===== config.mk =====
export PLATFORM = asap7
export DESIGN_NAME = wdb_fill_agent
export DESIGN_NICKNAME = d
export VERILOG_FILES = /design/src/rtl/wdb_fill_agent_pkg.sv /design/src/rtl/wdb_fill_agent.sv
export SDC_FILE = /design/constraint.sdc
export NUM_CORES = 1
export LEC_CHECK = 0
export BUFFER_PORTS_ARGS = -buffer_cell BUFx4_ASAP7_75t_R
export CORE_AREA = 3 3 42.3 42.5
export CORNER = BC
export CTS_CLUSTER_DIAMETER = 10
export DETAILED_ROUTE_END_ITERATION = 8
export DIE_AREA = 0 0 45.3 45.5
export GPL_ROUTABILITY_DRIVEN = 0
export PLACE_DENSITY = 0.67
export SYNTH_ARGS = -nofsm -noshare
export SYNTH_HDL_FRONTEND = slang
export SYNTH_SLANG_ARGS = --single-unit

===== constraint.sdc =====
# times in ps, capacitances in fF
create_clock -name clk -period 205 [get_ports clk]
set_input_delay 30.75 -clock clk [delete_from_list [all_inputs] [get_ports clk]]
set_output_delay 30.75 -clock clk [all_outputs]
set_load 2 [all_outputs]

===== src/rtl/wdb_fill_agent_pkg.sv =====
// Shared widths and payload types for the WDB fill agent.
// Optional length checking in the agent is enabled with WDB_FILL_LEN_CHK_EN.
package wdb_fill_agent_pkg;

    localparam int US_BEAT_WIDTH        = 256;
    localparam int US_BEATS_PER_LINE    = 4;
    localparam int DATA_WIDTH           = 1024;
    localparam int DB_ENTRY_IDX_WIDTH   = 4;
    localparam int MSHR_ENTRY_IDX_WIDTH = 4;

    typedef struct packed {
        logic [US_BEAT_WIDTH-1:0]        data;
        logic                            last;
        logic [MSHR_ENTRY_IDX_WIDTH-1:0] rob_entry_id;
    } us_wdata_pld_t;

    typedef struct packed {
        logic [DATA_WIDTH-1:0]         data;
        logic [DB_ENTRY_IDX_WIDTH-1:0] db_entry_id;
    } wdb_pld_t;

    typedef struct packed {
        logic [MSHR_ENTRY_IDX_WIDTH-1:0] rob_id;
        logic [DB_ENTRY_IDX_WIDTH-1:0]   db_id;
    } wdata_done_t;

    typedef enum logic [1:0] {
        ST_IDLE    = 2'd0,
        ST_COLLECT = 2'd1,
        ST_WRITE   = 2'd2
    } fill_state_e;

endpackage


===== src/rtl/wdb_fill_agent.sv =====
// Collects US write-data beats into one WDB line, writes it to the WDB and signals completion.
// Define WDB_FILL_LEN_CHK_EN to enable the sticky 'last' framing check on err_len.
module wdb_fill_agent
    import wdb_fill_agent_pkg::*;
#(
    parameter int BEAT_WIDTH = US_BEAT_WIDTH,
    parameter int LINE_WIDTH = DATA_WIDTH,
    parameter int BEATS      = US_BEATS_PER_LINE
) (
    input  logic                            clk,
    input  logic                            rst_n,
    input  logic                            us_wdata_vld,
    input  us_wdata_pld_t                   us_wdata_pld,
    output logic                            us_wdata_rdy,
    input  logic                            alloc_vld,
    input  logic [DB_ENTRY_IDX_WIDTH-1:0]   alloc_idx,
    output logic                            alloc_rdy,
    output logic                            write_wdb_vld,
    output wdb_pld_t                        write_wdb_pld,
    input  logic                            write_wdb_rdy,
    output logic                            wdata_done,
    output logic [MSHR_ENTRY_IDX_WIDTH-1:0] wdata_done_rob_id,
    output logic [DB_ENTRY_IDX_WIDTH-1:0]   wdata_done_db_id,
    output logic                            err_len
);

    localparam int CNT_W = (BEATS > 1) ? $clog2(BEATS) : 1;

    if (BEATS * BEAT_WIDTH != LINE_WIDTH) begin : g_bad_beats
        $error("wdb_fill_agent: BEATS must equal LINE_WIDTH/BEAT_WIDTH");
    end
    if (BEAT_WIDTH != US_BEAT_WIDTH || LINE_WIDTH != DATA_WIDTH) begin : g_bad_widths
        $error("wdb_fill_agent: widths must match the package payload types");
    end

    fill_state_e                     state_q, state_d;
    logic [CNT_W-1:0]                beat_cnt_q, beat_cnt_d;
    logic [LINE_WIDTH-1:0]           line_q, line_d;
    logic [DB_ENTRY_IDX_WIDTH-1:0]   db_id_q, db_id_d;
    logic [MSHR_ENTRY_IDX_WIDTH-1:0] rob_id_q, rob_id_d;
    logic                            done_q, done_d;
    wdata_done_t                     done_info_q, done_info_d;
    logic                            beat_acc;
    logic                            last_beat;

    assign beat_acc  = (state_q == ST_COLLECT) && us_wdata_vld;
    assign last_beat = (beat_cnt_q == CNT_W'(BEATS - 1));

    always_comb begin
        state_d     = state_q;
        beat_cnt_d  = beat_cnt_q;
        line_d      = line_q;
        db_id_d     = db_id_q;
        rob_id_d    = rob_id_q;
        done_d      = 1'b0;
        done_info_d = done_info_q;
        case (state_q)
            ST_IDLE: begin
                if (alloc_vld) begin
                    db_id_d = alloc_idx;
                    state_d = ST_COLLECT;
                end
            end
            ST_COLLECT: begin
                if (us_wdata_vld) begin
                    for (int k = 0; k < BEATS; k++) begin
                        if (beat_cnt_q == CNT_W'(k)) begin
                            line_d[k*BEAT_WIDTH +: BEAT_WIDTH] = us_wdata_pld.data;
                        end
                    end
                    if (beat_cnt_q == '0) begin
                        rob_id_d = us_wdata_pld.rob_entry_id;
                    end
                    if (last_beat) begin
                        beat_cnt_d = '0;
                        state_d    = ST_WRITE;
                    end else begin
                        beat_cnt_d = beat_cnt_q + CNT_W'(1);
                    end
                end
            end
            ST_WRITE: begin
                if (write_wdb_rdy) begin
                    done_d      = 1'b1;
                    done_info_d = '{rob_id: rob_id_q, db_id: db_id_q};
                    state_d     = ST_IDLE;
                end
            end
            default: state_d = ST_IDLE;
        endcase
    end

    // Done is registered so the WDB array write lands before the MSHR can arbitrate the line.
    always_ff @(posedge clk or negedge rst_n) begin
        if (!rst_n) begin
            state_q     <= ST_IDLE;
            beat_cnt_q  <= '0;
            line_q      <= '0;
            db_id_q     <= '0;
            rob_id_q    <= '0;
            done_q      <= 1'b0;
            done_info_q <= '0;
        end else begin
            state_q     <= state_d;
            beat_cnt_q  <= beat_cnt_d;
            line_q      <= line_d;
            db_id_q     <= db_id_d;
            rob_id_q    <= rob_id_d;
            done_q      <= done_d;
            done_info_q <= done_info_d;
        end
    end

`ifdef WDB_FILL_LEN_CHK_EN
    logic err_len_q;

    // Framing errors are only flagged; the line still closes on beat count.
    always_ff @(posedge clk or negedge rst_n) begin
        if (!rst_n) begin
            err_len_q <= 1'b0;
        end else if (beat_acc && (us_wdata_pld.last != last_beat)) begin
            err_len_q <= 1'b1;
        end
    end

    assign err_len = err_len_q;
`else
    logic unused_last;
    logic unused_beat_acc;
    assign unused_last     = us_wdata_pld.last;
    assign unused_beat_acc = beat_acc;
    assign err_len         = 1'b0;
`endif

    // Ready outputs are masked by rst_n so nothing is offered while reset is held.
    assign alloc_rdy         = rst_n && (state_q == ST_IDLE);
    assign us_wdata_rdy      = rst_n && (state_q == ST_COLLECT);
    assign write_wdb_vld     = (state_q == ST_WRITE);
    assign write_wdb_pld     = '{data: line_q, db_entry_id: db_id_q};
    assign wdata_done        = done_q;
    assign wdata_done_rob_id = done_info_q.rob_id;
    assign wdata_done_db_id  = done_info_q.db_id;

endmodule


==> metrics.yaml, run 1 <==
yosys_warnings: 1
grt_pass1_vias: 49660
cts.clk_slew.worst_paths_ps: 14
worst_pin_slew_ps: 394.9
cpMostUsedCell: "BUFx12f"
synth_top_cell_area_share_pct: 60.64
drv_slew: 60
drtIter0Drc: 1573
worstPathRequired_ps: 279
first_pass_iters: 4
hp-start: "us_wdata_pld[0]"
wirelength_mm: 26.63
drive_gt1_share_pct: 39.15
synthDistinctLibCells: 26
start_util_pct: 42.50
status: "finished, violations left"
whs_ps: 8.320
ctsLongestPathBuffers: 3
clockRootBuffer: "BUFx8"
reg2reg_from: "state_q[1]$_DFFE_PN0P_"
syn_area_um2: 653.3
drv_cap: 0
finalHoldViolations: 0
power_density_nw_per_um2: 46300
fp.dieW_um: 45.30
grt_max_degree: 160
final-setup-viol-count: 1010
diodes: 0
yosys-top-cells-area: "DFFASRHQNx1 61%, AO21x1 13%, INVx1 7.0%"
critPathLaunch: "state_q[1]$_DFFE_PN0P_"
port_buffers: 1308
fin_ws_ps: -31.91
cp-start-kind: "flip-flop"
fin_total_pwr_uw: 45080
ys_seq_elements: 1045
setup_tns_ps: -18250
pin_count: 1311
ant_nets: 0
cts_tree: "built"
post-route-period-util_pct: 115.6
max_slew_margin_pct: -23.40
htree_levels: 2
num_rows: 145
p_leak_uw: 0.5001
core_area_um2: 1537
vias: 57620
die-area_um2: 2061
min_period_ps: 236.9
cts_buffers: 56
via_per_inst: 6.901
crit_type: "reg -> reg"
slowest_stage: "DFFASRHQNx1"
syn_inst: 4449
die_h_um: 45.50
grt_pass1_wl_mm: 36.00
clock_skew_ps: 9.562
synth_area_leader_cell: "DFFASRHQNx1"
max_stage_delay_ps: 51
hold_class: "in -> reg"
synth.avg_cell_area_um2: 0.1468
crit_chain: "BUFx3, BUFx6f, AND5x2, BUFx6f, BUFx12f, BUFx12f, BUFx12f, NOR2x1, AO21x1"
area_delta_synth_final_pct: 49.03
routedWlPerCell_um: 3.189
yosysSeqAreaShare_pct: 60.64
cts.sinks: 1045
worstPathMaxFanout: 11
endpoint_kind: "flip-flop"
crit_family: "buffers and inverters"
fmax_mhz: 4221
violations: "slew limit, setup timing"
grt-ovfl-total: 0
rsz0062_at_grt: "true"
final_nets: 8214
track_usage_pct: 14.76
max-vdd-ir-drop_mv: 14.32
insertion_delay_ps: 82
critPathBufInv: 6
dp_hpwl_mm: 19.32
arrival_ps: 311
drc_errors: 0
Yosys cell counts:
| cell type | count |
|---|---|
| AND4x1 | 1 |
| OR5x2 | 1 |
| BUFx2 | 100 |
| AND3x1 | 261 |
| OA21x2 | 9 |
| AO21x2 | 66 |
| AND5x2 | 1 |
| BUFx4f | 13 |
| AND5x1 | 1 |
| NAND2x1 | 9 |
| OR4x1 | 1 |
| INVx3 | 2 |
| XNOR2x2 | 2 |
| DFFASRHQNx1 | 1045 |
| AND2x4 | 1 |
| OR2x2 | 1 |
| NOR2x1 | 520 |
| AO21x1 | 966 |
| TIEHIx1 | 1 |
| BUFx3 | 77 |
| OA211x2 | 1 |
| AND2x2 | 256 |
| INVx1 | 1041 |
| BUFx6f | 70 |
| BUFx12f | 2 |
| TIELOx1 | 1 |
worst paths after layout:
check | depth (start not counted) | slack (ps) | to
min in group asynchronous | 4 | 14 | line_q[639]$_DFFE_PN0P_
max | 9 | -32 | line_q[121]$_DFFE_PN0P_
min reg2reg | 2 | 47 | line_q[485]$_DFFE_PN0P_
max in group asynchronous | 5 | 48 | line_q[152]$_DFFE_PN0P_
min | 5 | 8 | rob_id_q[0]$_DFFE_PN0P_
max reg2reg | 9 | -32 | line_q[121]$_DFFE_PN0P_
tightest hold or removal path: cells and delay by family:
family	cells	cell delay (ps)
buffers and inverters	4	57
AO/OA/AOI/OAI	1	14
layout make-up:
type | count | area [um2]
inverters | 1043 | 45.68
well taps | 363 | 10.59
multi-input cells | 2098 | 187.3
repair buffers | 2654 | 263.7
clock inverters | 19 | 2.872
clock buffers | 82 | 21.55
tie cells | 1046 | 45.75
fillers | 7343 | 563.4
flip-flops and latches | 1045 | 396.1
repair_timing:
item	CTS	global route
endpoints found under the hold margin	1221	0
pin swaps	59	49
cloned	52	23
resized for setup	222	140
endpoints found under the setup margin	614	1071
setup buffers	50	23
hold buffers	1011	0
stage by stage:
stage                     setup slack, ps  cells  instance area [um2]  utilization, %
after global placement             -8.326   7100                841.2           54.73
after CTS                          -32.77   8313                962.4           62.62
after detailed placement           -8.920   7100                841.2           54.73
final                              -31.91   8350                973.6           63.34
after global routing               -38.53   8350                973.6           63.34
after floorplan                     11.24   5493                698.9               -
state kept, by name (all words and copies together), names as in the netlist:
| signal | cells |
|---|---|
| state_q | 2 |
| beat_cnt_q | 2 |
| wdata_done_db_id | 4 |
| wdata_done | 1 |
| line_q | 1024 |
| wdata_done_rob_id | 4 |
| db_id_q | 4 |
| rob_id_q | 4 |
metal layers:
layer  vias to the layer above  wire length [um]  share of wire, %  track usage [%]
M1                       19340                 -                 -                -
M2                       31290              7270                27            28.81
M3                        5865             12090                45            28.62
M4                        1089              5355                20            9.930
M5                          24              1872               7.0            5.556
M6                           8                29              0.11          0.02076
M7                           -                15             0.056          0.05375
power breakdown:
part | total (uW) | switching, uW | internal [uW]
combinational | 24300 | 11200 | 13100
sequential | 14900 | 2080 | 12800
clock | 5920 | 2890 | 3040
cell usage in the layout (no fill, tap or decap), types with 4 or more instances in the layout:
| master | n |
|---|---|
| BUFx4 | 1319 |
| DFFASRHQNx1 | 1045 |
| TIEHIx1 | 1045 |
| INVx1 | 1041 |
| BUFx2 | 1017 |
| AO21x1 | 966 |
| NOR2x1 | 492 |
| AND3x1 | 261 |
| AND2x2 | 254 |
| BUFx6f | 110 |
| BUFx12f | 106 |
| BUFx3 | 92 |
| AO21x2 | 66 |
| BUFx16f | 53 |
| NOR2x2 | 28 |
| BUFx8 | 20 |
| INVx3 | 13 |
| BUFx4f | 10 |
| OA21x2 | 9 |
| NAND2x1 | 8 |
| BUFx12 | 5 |
| BUFx24 | 4 |
logic make-up after synthesis:
family	synth area share, %
and+or+nand+nor	14.16
other	0.01339
AOI/OAI and AO/OA	14.13
DFF	60.64
buffers and inverters	11.01
xor gates and xnor gates	0.04910
Power figures use the tool's default switching activity.
==> run 2: changes to the inputs <==
clock period = 280 ps   (was 205 ps; I/O delays follow)
==> run 2 against run 1 <==
Against the previous run:
- the run ends with slew limit unresolved
- total power fell by 28%
- final cell count decreased by 2.7%
- register-to-register slack improved by 35 ps
- critical path type unchanged
- critical endpoint is now line_q[327]$_DFFE_PN0P_
==> metrics.yaml, run 2 (synthesized netlist as in run 1, its figures left out) <==
routedWlPerCell_um: 3.122
regMostFlops: "line_q"
port_buffers: 1308
cts.sinks: 1045
cts_tree: "built"
cts_buffers: 56
die_h_um: 45.50
drc_errors: 0
drv_cap: 0
r2r_end: "line_q[327]$_DFFE_PN0P_"
holdPathEnd: "line_q[688]$_DFFE_PN0P_"
grt-ovfl-total: 0
track_usage_pct: 14.13
hp-start: "us_wdata_pld[181]"
p_comb_share_pct: 52.8
rrSetupSlack_ps: 3
vias: 55600
num_rows: 145
crit_type: "reg -> reg"
p_seq_share_pct: 33.4
clock_skew_ps: 8.949
grt_pass1_wl_mm: 34.62
drtIter0Drc: 1374
final_core_util_pct: 60.52
p_leak_uw: 0.4413
violations: "slew limit"
p_int_uw: 20930
final_cell_mix: "1,307 x BUFx4, 1,045 x DFFASRHQNx1, 1,045 x TIEHIx1, 1,041 x INVx1, 997 x BUFx2"
pin_count: 1311
final_nets: 7983
wirelength_mm: 25.35
status: "finished, violations left"
max-vdd-ir-drop_mv: 11.85
finalHoldViolations: 0
diodes: 0
grt_pass1_vias: 48400
first_pass_iters: 7
hold_class: "in -> reg"
post-route-period-util_pct: 99.06
setup_tns_ps: 0
ctsLongestPathBuffers: 3
htree_levels: 2
arrival_ps: 341
pwr-share-clk_pct: 13.8
worstPathMaxFanout: 59
p_sw_uw: 11620
cts.clk_slew.worst_paths_ps: 26
largest_register_ffs: 1024
mostFrequentLayoutCell: "BUFx4"
worstPathRequired_ps: 343
ant_nets: 0
rsz0062_at_grt: "false"
endpoint_kind: "flip-flop"
start_util_pct: 42.50
min_period_ps: 277.4
via_per_inst: 6.846
drive_gt1_share_pct: 37.00
cp-start-kind: "flip-flop"
critPathLaunch: "state_q[0]$_DFFE_PN0P_"
insertion_delay_ps: 84
final-setup-viol-count: 0
power_density_nw_per_um2: 35000
dp_hpwl_mm: 18.99
area_delta_synth_final_pct: 42.38
core_area_um2: 1537
rr_worst_depth: 5
max_slew_margin_pct: -4.032
clockRootBuffer: "BUFx8"
grt_max_degree: 106
whs_path_depth: 4
drv_slew: 16
die-area_um2: 2061
fp.dieW_um: 45.30
reg2reg_from: "state_q[0]$_DFFE_PN0P_"
swShare_pct: 35.71
worst_pin_slew_ps: 332.9
fmax_mhz: 3605
## run 2: layer usage
metal / wire, um / global-route usage, % / share of wire [%]
M7: 6 / 0 / 0.024
M6: 0 / 0 / 0
M5: 1647 / 4.749 / 6.5
M4: 5155 / 9.970 / 20
M3: 11470 / 27.50 / 45
M2: 7075 / 27.60 / 28
## run 2: worst max-delay path, stage by stage (launching register included)
cell,delay (ps)
DFFASRHQNx1,54
INVx3,15
AND4x2,42
BUFx6f,21
AND3x1,31
AO21x1,13
## run 2: through the flow
stage | setup WS (ps) | std cells | total power, uW | cell area (um2) | hold WS, ps
finish | 2.640 | 8122 | 32550 | 930.1 | 6.820
global route | 0.06500 | 8122 | 33530 | 930.1 | 0.3482
CTS | 4.722 | 8115 | 32550 | 929.4 | 0.01020
detailed placement | 23.04 | 7025 | 27070 | 831.8 | 47.09
global placement | 26.93 | 7025 | 26950 | 831.8 | 46.80
floorplan | 86.24 | 5493 | 20170 | 698.9 | 25.10
## run 2: worst max path at each step
stage / cells after the start / to
after floorplan: 7 / line_q[951]$_DFFE_PN0P_
after global placement: 5 / line_q[921]$_DFFE_PN0P_
after detailed placement: 5 / line_q[922]$_DFFE_PN0P_
after CTS: 6 / line_q[925]$_DFFE_PN0P_
after global routing: 6 / line_q[923]$_DFFE_PN0P_
final: 5 / line_q[327]$_DFFE_PN0P_
## run 2: final cells by class
type	instances	area [um2]
clock inverter	15	2.449
multi-input combinational	2097	185.4
inverter	1043	45.68
sequential	1045	396.1
fill	7821	606.8
tap	363	10.59
tie	1046	45.75
timing repair buffer	2424	220.9
clock buffer	89	23.30
## run 2: repair_timing
action	in CTS	in global routing
setup buffers	0	4
hold endpoints to repair	1133	3
gates resized for setup	0	2
hold buffers	986	3
setup endpoints to repair	0	52
## run 2: power groups by stage
stage          registers (uW)  logic, uW  clock network, uW
2_1_floorplan           10800       9380                  0
3_3_place_gp            11000      16000                  0
3_5_place_dp            11000      16100                  0
4_1_cts                 10900      17200               4500
5_1_grt                 11000      17900               4650
6_report                10900      17200               4490
==> run 3: changes to the inputs <==
ABC_AREA = 1   (was default)
CORE_AREA = 3 3 45.8 46   (was 3 3 42.3 42.5)
DIE_AREA = 0 0 48.8 49   (was 0 0 45.3 45.5)
PLACE_DENSITY = 0.72   (was 0.67)
==> run 3 against run 2 <==
Against the previous run:
- the run ends with setup timing unresolved
- clock skew down 1.3 ps
- via count up 21%
- clock-buffer cell count up 3
- register-to-register slack worse by 3 ps
- die area up 16%
- routed wire length up 18%
==> metrics.yaml, run 3 <==
status: "finished, violations left"
violations: "setup timing"
max-vdd-ir-drop_mv: 18.05
num_rows: 158
r2r_end: "line_q[745]$_DFFE_PN0P_"
diodes: 0
synth-xor-area-share_pct: 0.01835
reg2reg_from: "state_q[0]$_DFFE_PN0P_"
p_leak_uw: 0.5083
synth-async-reset-ratio_pct: 100.0
drv_slew: 0
p_int_uw: 22690
whs_ps: 12.59
pwr-share-clk_pct: 13.5
finalHoldViolations: 0
clockRootBuffer: "BUFx16f"
cts.sinks: 1045
routedWlPerCell_um: 3.299
drive_gt1_share_pct: 27.75
ys_seq_elements: 1045
yosys_warnings: 1
track_usage_pct: 14.38
ys.flop_type: "DFFASRHQNx1"
max_slew_margin_pct: 20.00
area_delta_synth_final_pct: 29.37
cts.clk_slew.worst_paths_ps: 15
rsz0062_at_grt: "false"
grt-ovfl-total: 0
yosys-top-cells-area: "DFFASRHQNx1 45%, NOR3x1 19%, AOI21x1 14%"
swShare_pct: 44.21
pin_count: 1311
rrSetupSlack_ps: -0.4
cts_buffers: 59
first_pass_iters: 4
dp_hpwl_mm: 22.70
syn_area_um2: 874.0
synth.avg_cell_area_um2: 0.1472
clock_skew_ps: 7.694
syn_inst: 5939
synthDistinctLibCells: 18
yosysSeqAreaShare_pct: 45.32
synth_adder_area_share_pct: 0
rr_worst_depth: 7
fp.dieW_um: 48.80
grt_pass1_vias: 58420
largest_register_ffs: 1024
final-setup-viol-count: 2
insertion_delay_ps: 77
cts_tree: "built"
grt_max_degree: 114
p_sw_uw: 17980
port_buffers: 1308
drc_errors: 0
setup_tns_ps: -0.6557
hold_class: "in -> reg"
die_h_um: 49
wirelength_mm: 29.87
drv_cap: 0
regMostFlops: "line_q"
mostFrequentLayoutCell: "BUFx4"
p_comb_share_pct: 59.2
cp-start-kind: "flip-flop"
vias: 67360
endpoint: "line_q[745]$_DFFE_PN0P_"
synth_most_common_cell: "INVx1"
dpl_cell_area_um2: 1047
core_area_um2: 1824
final_nets: 8879
p_seq_share_pct: 27.3
grt_pass1_wl_mm: 41.31
arrival_ps: 343
htree_levels: 2
ant_nets: 0
synth_comb_area_leader: "simple AND/OR/NAND/NOR gates"
crit_type: "reg -> reg"
synth_area_leader_cell: "DFFASRHQNx1"
worstPathMaxFanout: 52
synth_compound_area_share_pct: 13.92
post-route-period-util_pct: 100.2
endpoint_kind: "flip-flop"
synth_commonest_cells: "1,050 x INVx1, 1,045 x DFFASRHQNx1, 1,032 x NOR2x1"
fmax_mhz: 3566
final_core_util_pct: 61.98
via_per_inst: 7.440
ctsLongestPathBuffers: 3
fin_ws_ps: -0.4443
yosys.area_share.simple_pct: 29.46
worst_pin_slew_ps: 256.0
die-area_um2: 2391
start_util_pct: 47.91
synth_top_cell_area_share_pct: 45.32
final_cell_mix: "1,307 x BUFx4, 1,045 x INVx1, 1,045 x DFFASRHQNx1, 1,045 x TIEHIx1, 1,031 x NOR2x1"
power_density_nw_per_um2: 35970
drtIter0Drc: 1248
pre_cts_ws_ps: 22.92
worstPathRequired_ps: 343
min_period_ps: 280.4
critPathLaunch: "state_q[0]$_DFFE_PN0P_"
postLayoutCellArea_um2: 1131
-- run 3: worst min-delay path by stage --
stage,startpoint,end,slack (ps),cells after the start
6_report,us_wdata_vld,line_q[929]$_DFFE_PN0P_,13,4
3_5_place_dp,wdata_done_rob_id[2]$_DFFE_PN0P_,wdata_done_rob_id[2]$_DFFE_PN0P_,38,1
4_1_cts,us_wdata_pld[167],line_q[418]$_DFFE_PN0P_,0.003,5
2_1_floorplan,rst_n,beat_cnt_q[0]$_DFFE_PN0P_,25,0
3_3_place_gp,db_id_q[1]$_DFFE_PN0P_,db_id_q[1]$_DFFE_PN0P_,38,1
5_1_grt,us_wdata_pld[63],line_q[570]$_DFFE_PN0P_,4,5
-- run 3: kinds of logic after synthesis --
group | after synthesis
simple gates | 2084
buf+inv | 1764
flops | 1045
compound gates | 1043
other cells | 2
xor+xnor | 1
-- run 3: power groups by stage --
stage / Combinational [uW] / Clock [uW] / Sequential, uW
floorplan: 15300 / 0 / 11100
detailed placement: 23800 / 0 / 11200
CTS: 24100 / 5490 / 11100
global placement: 23700 / 0 / 11200
global route: 25000 / 5660 / 11200
finish: 24100 / 5500 / 11100
-- run 3: per-stage QoR --
step | power (uW) | instances
floorplan | 26470 | 6983
global placement | 34860 | 8255
detailed placement | 35030 | 8255
CTS | 40730 | 9052
global route | 41860 | 9054
finish | 40670 | 9054
-- run 3: metal layers --
metal | GRT usage, % | vias to the layer above | wire (um)
M3 | 28.14 | 6026 | 13780
M4 | 9.393 | 991 | 5823
M2 | 28.84 | 37870 | 8455
M5 | 4.577 | 8 | 1807
M7 | 0 | - | 0
M6 | 0 | 2 | 2
M1 | - | 22470 | -
-- run 3: final cells by class --
class	instances	area [um2]
Fill cell	8756	693.7
Sequential cell	1045	396.1
Multi-Input combinational cell	3128	379.9
Timing Repair Buffer	2279	217.8
Inverter	1050	46.06
Tie cell	1046	45.75
Clock buffer	92	30.69
Tap cell	396	11.55
Clock inverter	18	2.916
-- run 3: what timing repair did --
item,in CTS,in global routing
resized for setup,0,2
endpoints found under the hold margin,1073,0
setup buffers,0,1
setup endpoints to repair,0,86
hold buffers,687,0
-- run 3: critical path, cell delays in order, from the launching register on --
cell	delay [ps]
DFFASRHQNx1	51
INVx2	18
NAND3x2	16
BUFx6f	20
BUFx6f	25
NOR3x1	25
BUFx2	21
NOR2x1	7
